--- src/rtl/sweep_hold_timer.sv ---
// Counts the cycles a vector has been held; last marks the cycle on which F is sampled.
module sweep_hold_timer #(
    parameter int HOLD_CYCLES = 10
) (
    input  logic clk,
    input  logic rst_n,
    input  logic clr,
    input  logic en,
    output logic last
);

    localparam int              CNT_W    = $clog2(HOLD_CYCLES);
    localparam logic [CNT_W-1:0] LAST_CNT = CNT_W'(HOLD_CYCLES - 1);

    logic [CNT_W-1:0] count_q;
    logic [CNT_W-1:0] count_d;

    assign last = en && (count_q == LAST_CNT);

    always_comb begin
        // NOTE: assign the default before any branch so no path leaves count_d unassigned (no latch).
        count_d = count_q;
        if (clr) begin
            count_d = '0;
        end else if (en) begin
            count_d = last ? '0 : count_q + CNT_W'(1);
        end
    end

    // NOTE: state registers use non-blocking assignments so every flop samples pre-edge values.
    always_ff @(posedge clk or negedge rst_n) begin
        if (!rst_n) begin
            count_q <= '0;
        end else begin
            count_q <= count_d;
        end
    end

endmodule

--- config.mk ---
export PLATFORM = ihp-sg13g2
export DESIGN_NAME = sweep_hold_timer
export DESIGN_NICKNAME = d
export VERILOG_FILES = /design/src/rtl/sweep_hold_timer.sv
export SDC_FILE = /design/constraint.sdc
export NUM_CORES = 1
export LEC_CHECK = 0
export ABC_AREA = 0
export BUFFER_PORTS_ARGS = -buffer_cell sg13g2_buf_2
export CAP_MARGIN = 15
export CELL_PAD_IN_SITES_DETAIL_PLACEMENT = 1
export CELL_PAD_IN_SITES_GLOBAL_PLACEMENT = 1
export CORE_AREA = 18 18 81 84
export CTS_BUF_LIST = sg13g2_buf_4 sg13g2_buf_8 sg13g2_buf_16
export CTS_CLUSTER_DIAMETER = 80
export DETAILED_ROUTE_END_ITERATION = 6
export DIE_AREA = 0 0 99 102
export PLACE_DENSITY_LB_ADDON = 0.1
export SLEW_MARGIN = 40
export SYNTH_ARGS = -nofsm -noshare
export SYNTH_HDL_FRONTEND = slang
export SYNTH_SLANG_ARGS = --single-unit
--- constraint.sdc ---
create_clock -name clk -period 1.2 [get_ports clk]
set_input_delay 0.18 -clock clk [delete_from_list [all_inputs] [get_ports clk]]
set_output_delay 0.18 -clock clk [all_outputs]
set_load 0.02 [all_outputs]
After elaboration in Yosys (flattened, before gate mapping)
Cells that the tools add are included.
Cells by class
  add/subtract/negate cells: 1
  eq/ne operators: 1
  muxes and demuxes: 3
  reduce and logical (&&, ||, !) cells: 2
Operators by type and width (number)
  2-to-1 mux 4 bit: 3
  adder 4 x 1 -> 4 bit, second input constant: 1
  == test 4 bit, second input constant: 1
  nonzero test 2 bit: 1
  logical AND 1 bit: 1
Word-level totals
  flip-flop bits (word level): 4
  input port bits: 4
  output and inout bits: 1
  logic and storage cells: 8

Depth between registers and ports, before layout
Gate-level depths: netlist (run 1).
  depth in word-level cells: 5
  depth in mapped cells: 3
  gate-level depth less buffers: 3

Worst setup path after synthesis (run 1)
OpenSTA, ideal clock, no wires.
  kind: register to output
  start: reg count_q[2]
  end: out last
  arrival time: 0.526 ns
  required time: 1.020 ns
  path slack: 0.494 ns
  stages on the path, launching flop included: 3
  path buffers: 0
  path through: dfrbpq_1 > nand2b_1 > nor3_1
On the way
  longest elaborated chain between the ends: 2
RTL lines
  start, declared: RTL line 15  | logic [CNT_W-1:0] count_q;
  start signal, assigned: RTL line 35  | count_q <= count_d;
  == test 4 bit: RTL line 18  | assign last = en && (count_q == LAST_CNT);
  logical AND 1 bit: RTL line 18
  end, declared: RTL line 9  | output logic last
No other way between the ends.

Final worst setup path (run 1)
Same ends and word-level chain as after synthesis.

==> impl_metrics.env, run 1 <==
export IMPL_status="finished, final reports clean"
export IMPL_rrSetupSlack_ps=530
export IMPL_routed_via_count=163
export IMPL_postCtsSetupRepairBufs=0
export IMPL_largest_register="count_q"
export IMPL_cts_clk_slew_worst_paths_ps=30
export IMPL_post_cts_resized=0
export IMPL_io_pins=5
export IMPL_synth_top_area_share_pct=50.5
export IMPL_fin_skew_ps=0.692
export IMPL_path_max_fanout=4
export IMPL_drc=0
export IMPL_hold_violations=0
export IMPL_arrival_ps=710
export IMPL_synth_avg_cell_area_um2=16.2
export IMPL_synth_area_leaders="dfrbpq_1, nor2b_1, a21oi_1, nand2b_1, o21ai_1"
export IMPL_seqPwrFrac_pct=57.0
export IMPL_slew_headroom_pct=95.2
export IMPL_ant_nets=0
export IMPL_critPathRequiredTime_ps=1020
export IMPL_p_leak_nw=219
export IMPL_syn_nets=28
export IMPL_io_buffers=4
export IMPL_switching_power_uw=48.5
export IMPL_dieWidth_um=99
export IMPL_hold_depth=2
export IMPL_grt_max_degree=8
export IMPL_powerDensity_mw_per_mm2=723
export IMPL_die_area_mm2=0.0101
export IMPL_yosys_area_top_type="dfrbpq_1"
export IMPL_fmax_ghz=1.12
export IMPL_critical_path_endpoint="last"
export IMPL_rsz0062_at_grt="no"
export IMPL_clockBufferDepth=2
export IMPL_fin_area_um2=468
export IMPL_setup_tns_ps=0
export IMPL_instances_no_fill=31
export IMPL_dpl_cell_area_um2=425
export IMPL_track_usage_pct=1.35
export IMPL_drtIter0Drc=2
export IMPL_area_delta_synth_final_pct=20.6
export IMPL_htreeDepth=1
export IMPL_grt_antenna_before_repair=0
export IMPL_routedWlPerCell_um=23.6
export IMPL_synth_distinct_cells=14
export IMPL_slew_violations=0
export IMPL_synth_cells=24
export IMPL_largest_reg_flops=4
export IMPL_worstMarginPinSlew_ps=120
export IMPL_finalSetupViolCount=0
export IMPL_diodes=0
export IMPL_initial_utilization_pct=9.68
export IMPL_rows=17
export IMPL_tritoncts="done"
export IMPL_drive_gt1_share_pct=25.8
export IMPL_grt_pass1_wl_mm=1.23
export IMPL_taps=0
export IMPL_hold_class="input port to register"
export IMPL_cts_inserted_buffers=3
export IMPL_utilization_pct=11.7
export IMPL_root_buffer="buf_4"
export IMPL_reg2reg_from="count_q[1]$_DFFE_PN0P_"
export IMPL_grt_pass1_vias=197
export IMPL_syn_area_um2=388
export IMPL_via_per_inst=5.26
export IMPL_post_place_cells=28
export IMPL_r2r_cells=3
export IMPL_dp_hpwl_um=612
export IMPL_p_comb_share_pct=5.7
export IMPL_fin_crit_sh_pct=74.2
export IMPL_cp_start_kind="register"
export IMPL_ys_warn_count=1
export IMPL_ys_seq_elements=4
export IMPL_largest_registers="count_q x4"
export IMPL_coreArea_mm2=0.00401
export IMPL_drtPass1Iterations=2
export IMPL_p_clk_share_pct=37.2
export IMPL_clkLatencyLatePin_ps=150
export IMPL_hold_slack_ps=180
export IMPL_internal_power_uw=290
export IMPL_critical_path_startpoint="count_q[2]$_DFFE_PN0P_"
export IMPL_critPathKind="register to output port"
export IMPL_fanout_violations=0
export IMPL_layout_min_cycle_time_ps=890
export IMPL_maxCapViolations=0
export IMPL_dieHeight_um=102
export IMPL_crit_path_end_kind="output port"
export IMPL_clock_sinks=4
export IMPL_overflow=0
export IMPL_totalWireLength_um=731
export IMPL_peakVddDrop_mv=1.84
export IMPL_hold_buffers=0
export IMPL_r2r_end="count_q[3]$_DFFE_PN0P_"
export IMPL_place_gp_congestion=0.460
export IMPL_final_net_count=37
export IMPL_switching_share_pct=14.3
export IMPL_seq_area_frac_synth_pct=50.5
-- final cells by class --
| type | instances | area (µm²) |
|---|---|---|
| Sequential cell | 4 | 196 |
| Timing Repair Buffer | 4 | 36.3 |
| Fill cell | 317 | 3540 |
| Multi-Input combinational cell | 20 | 192 |
| Clock buffer | 3 | 43.5 |
-- critical path: stages, from the launching register on --
cell      delay [ps]
dfrbpq_1         200
nand2b_1         110
nor3_1           110
buf_2            130
-- kinds of logic (layout without fill, tap and decap cells) --
logic type | after synthesis | after routing | synth area share (%)
simple gates | 14 | 14 | 32.7
compound gates | 4 | 4 | 9.35
flops | 4 | 4 | 50.5
xor+xnor | 2 | 2 | 7.48
buf+inv | 0 | 7 | 0
-- cells in the mapped netlist --
cell and n:
nand3b_1 1, nor2_1 2, nand2_1 2, nand3_1 1, o21ai_1 2, a21oi_1 2, nor2b_2 1, xor2_1 1
nor2b_1 3, and2_1 1, nand2b_1 2, nor3_1 1, dfrbpq_1 4, xnor2_1 1
-- placed cells by master (no fill, tap or decap) --
cell / netlist / final
a21oi_1: 2 / 2
and2_1: 1 / 1
buf_2: 0 / 4
buf_4: 0 / 3
dfrbpq_1: 4 / 4
nand2_1: 2 / 2
nand2b_1: 2 / 2
nand3_1: 1 / 1
nand3b_1: 1 / 1
nor2_1: 2 / 2
nor2b_1: 3 / 3
nor2b_2: 1 / 1
nor3_1: 1 / 1
o21ai_1: 2 / 2
xnor2_1: 1 / 1
xor2_1: 1 / 1
-- power by group through the flow --
stage	clock [mW]	combinational, mW	sequential, mW
global placement	0	0.0202	0.195
floorplan	0	0.0115	0.193
finish	0.126	0.0194	0.193
detailed placement	0	0.0199	0.195
global route	0.141	0.0221	0.194
CTS	0.128	0.0201	0.193
-- through the flow --
| step | power (mW) | setup WS, ps |
|---|---|---|
| 4_1_cts | 0.342 | 291 |
| 2_1_floorplan | 0.205 | 494 |
| 3_5_place_dp | 0.215 | 437 |
| 6_report | 0.338 | 310 |
| 5_1_grt | 0.356 | 209 |
| 3_3_place_gp | 0.215 | 433 |
-- routing by layer --
metal	up-vias	global-route usage [%]	wire length (µm)
Metal3	0	2.04	300
Metal2	66	3.48	431
Metal4	0	0	0
Metal1	97	-	-
Metal5	-	0	0
-- worst min path at each step --
| stage | start | to | slack (ps) |
|---|---|---|---|
| detailed placement | clr | count_q[2]$_DFFE_PN0P_ | 340 |
| global route | clr | count_q[0]$_DFFE_PN0P_ | 180 |
| floorplan | clr | count_q[1]$_DFFE_PN0P_ | 230 |
| CTS | clr | count_q[2]$_DFFE_PN0P_ | 180 |
| finish | clr | count_q[2]$_DFFE_PN0P_ | 180 |
| global placement | count_q[0]$_DFFE_PN0P_ | count_q[0]$_DFFE_PN0P_ | 340 |
No activity file was read; power rests on OpenSTA's default activity.
==> run 2: changes to the inputs <==
- clock period: 1.2 -> 0.9 ns (I/O delays scaled with it)
==> run 2 against run 1 <==
  * Sequential power increased by 33%
  * Non-clock buffer count unchanged
  * Wire length increased by 0.14%
  * Combinational power increased by 34%
  * Clock power increased by 35%
==> impl_metrics.env, run 2 (synthesis gave the netlist of run 1 again) <==
export IMPL_taps=0
export IMPL_critPathTopFamily="simple AND/OR/NAND/NOR gates"
export IMPL_coreArea_mm2=0.00401
export IMPL_post_cts_resized=0
export IMPL_overflow=0
export IMPL_rows=17
export IMPL_clock_sinks=4
export IMPL_worst_path_buf_inv=1
export IMPL_dieWidth_um=99
export IMPL_total_power_uw=453
export IMPL_finalSetupViolCount=0
export IMPL_dr_wl_metal4_um=10
export IMPL_post_place_cells=28
export IMPL_io_pins=5
export IMPL_place_gp_congestion=0.460
export IMPL_critPathRequiredTime_ps=760
export IMPL_slew_headroom_pct=95.5
export IMPL_hold_violations=0
export IMPL_fmax_ghz=1.20
export IMPL_worstMarginPinSlew_ps=113
export IMPL_hold_slack_ps=137
export IMPL_hold_buffers=0
export IMPL_grt_max_degree=8
export IMPL_maxCapViolations=0
export IMPL_drtIter0Drc=15
export IMPL_track_usage_pct=1.30
export IMPL_clockBufferDepth=2
export IMPL_drtPass1Iterations=4
export IMPL_critPathMaxStageDelay_ps=200
export IMPL_wl_metal3_um=294
export IMPL_cts_clk_slew_worst_paths_ps=30
export IMPL_grt_pass1_vias=193
export IMPL_path_max_fanout=4
export IMPL_io_buffers=4
export IMPL_slew_violations=0
export IMPL_powerDensity_mw_per_mm2=967
export IMPL_drive_gt1_share_pct=25.8
export IMPL_largest_registers="count_q x4"
export IMPL_dieHeight_um=102
export IMPL_status="finished, final reports clean"
export IMPL_die_area_mm2=0.0101
export IMPL_dpl_cell_area_um2=425
export IMPL_wl_metal2_um=427
export IMPL_setup_tns_ps=0
export IMPL_fin_area_um2=468
export IMPL_hold_class="input port to register"
export IMPL_via_per_inst=5.58
export IMPL_ant_nets=0
export IMPL_area_delta_synth_final_pct=20.6
export IMPL_layout_min_cycle_time_ps=834
export IMPL_grt_antenna_before_repair=0
export IMPL_postCtsSetupRepairBufs=0
export IMPL_cp_start_kind="register"
export IMPL_diodes=0
export IMPL_routedWlPerCell_um=23.6
export IMPL_drc=0
export IMPL_crit_chain="nand2b_1, nor3_1, buf_2"
export IMPL_instances_no_fill=31
export IMPL_fin_crit_sh_pct=92.7
export IMPL_htreeDepth=1
export IMPL_crit_path_end_kind="output port"
export IMPL_fanout_violations=0
export IMPL_arrival_ps=700
export IMPL_fin_skew_ps=0.513
export IMPL_largest_register="count_q"
export IMPL_highest_layer="Metal4"
export IMPL_dp_hpwl_um=606
export IMPL_slowest_stage="dfrbpq_1"
export IMPL_final_cell_mix="dfrbpq_1, buf_2, nor2b_1, buf_4"
export IMPL_rsz0062_at_grt="no"
export IMPL_final_net_count=37
export IMPL_clkLatencyLatePin_ps=150
export IMPL_totalWireLength_um=732
export IMPL_critPathKind="register to output port"
export IMPL_routed_via_count=173
export IMPL_grt_pass1_wl_mm=1.22
export IMPL_peakVddDrop_mv=3.24
export IMPL_initial_utilization_pct=9.68
export IMPL_cts_inserted_buffers=3
export IMPL_largest_reg_flops=4
export IMPL_root_buffer="buf_4"
export IMPL_p_leak_nw=219
export IMPL_tritoncts="done"
==> run 2: path summary, 6_finish.rpt <==
kind                                             start                      to  slack, ps  cells past startpoint
worst max register to register  count_q[1]$_DFFE_PN0P_  count_q[3]$_DFFE_PN0P_        220                      3
worst min register to register  count_q[0]$_DFFE_PN0P_  count_q[0]$_DFFE_PN0P_        340                      2
worst max-delay path            count_q[2]$_DFFE_PN0P_                    last         70                      3
worst min-delay path                               clr  count_q[1]$_DFFE_PN0P_        140                      2
max in group asynchronous                        rst_n  count_q[0]$_DFFE_PN0P_        700                      1
min in group asynchronous                        rst_n  count_q[3]$_DFFE_PN0P_        180                      1
==> run 2: per-layer routing <==
metal	vias to the layer above	GRT usage [%]
Metal1	101	-
Metal5	-	0
Metal3	2	1.86
Metal2	70	3.53
Metal4	0	0
==> run 2: layout make-up <==
class                      instances  area (µm²)
clock buffer                       3        43.5
timing repair buffer               4        36.3
multi-input combinational         20         192
fill                             315        3540
sequential                         4         196
==> run 2: stage by stage <==
step	utilization (%)	setup WS, ps
floorplan	-	239
global placement	10.6	194
detailed placement	10.6	229
CTS	11.7	54.0
global route	11.7	14.2
finish	11.7	65.7
==> run 2: worst reg2reg max path, stage delays in order, from the launching register on <==
cell and delay, ps:
dfrbpq_1 230, nor2b_2 130, a21oi_1 70, o21ai_1 110
==> run 2: power by group <==
group          total, mW  internal (mW)  switching (mW)
combinational     0.0260         0.0142          0.0118
clock              0.170          0.121          0.0485
sequential         0.257          0.251         0.00590
total              0.453          0.386          0.0662
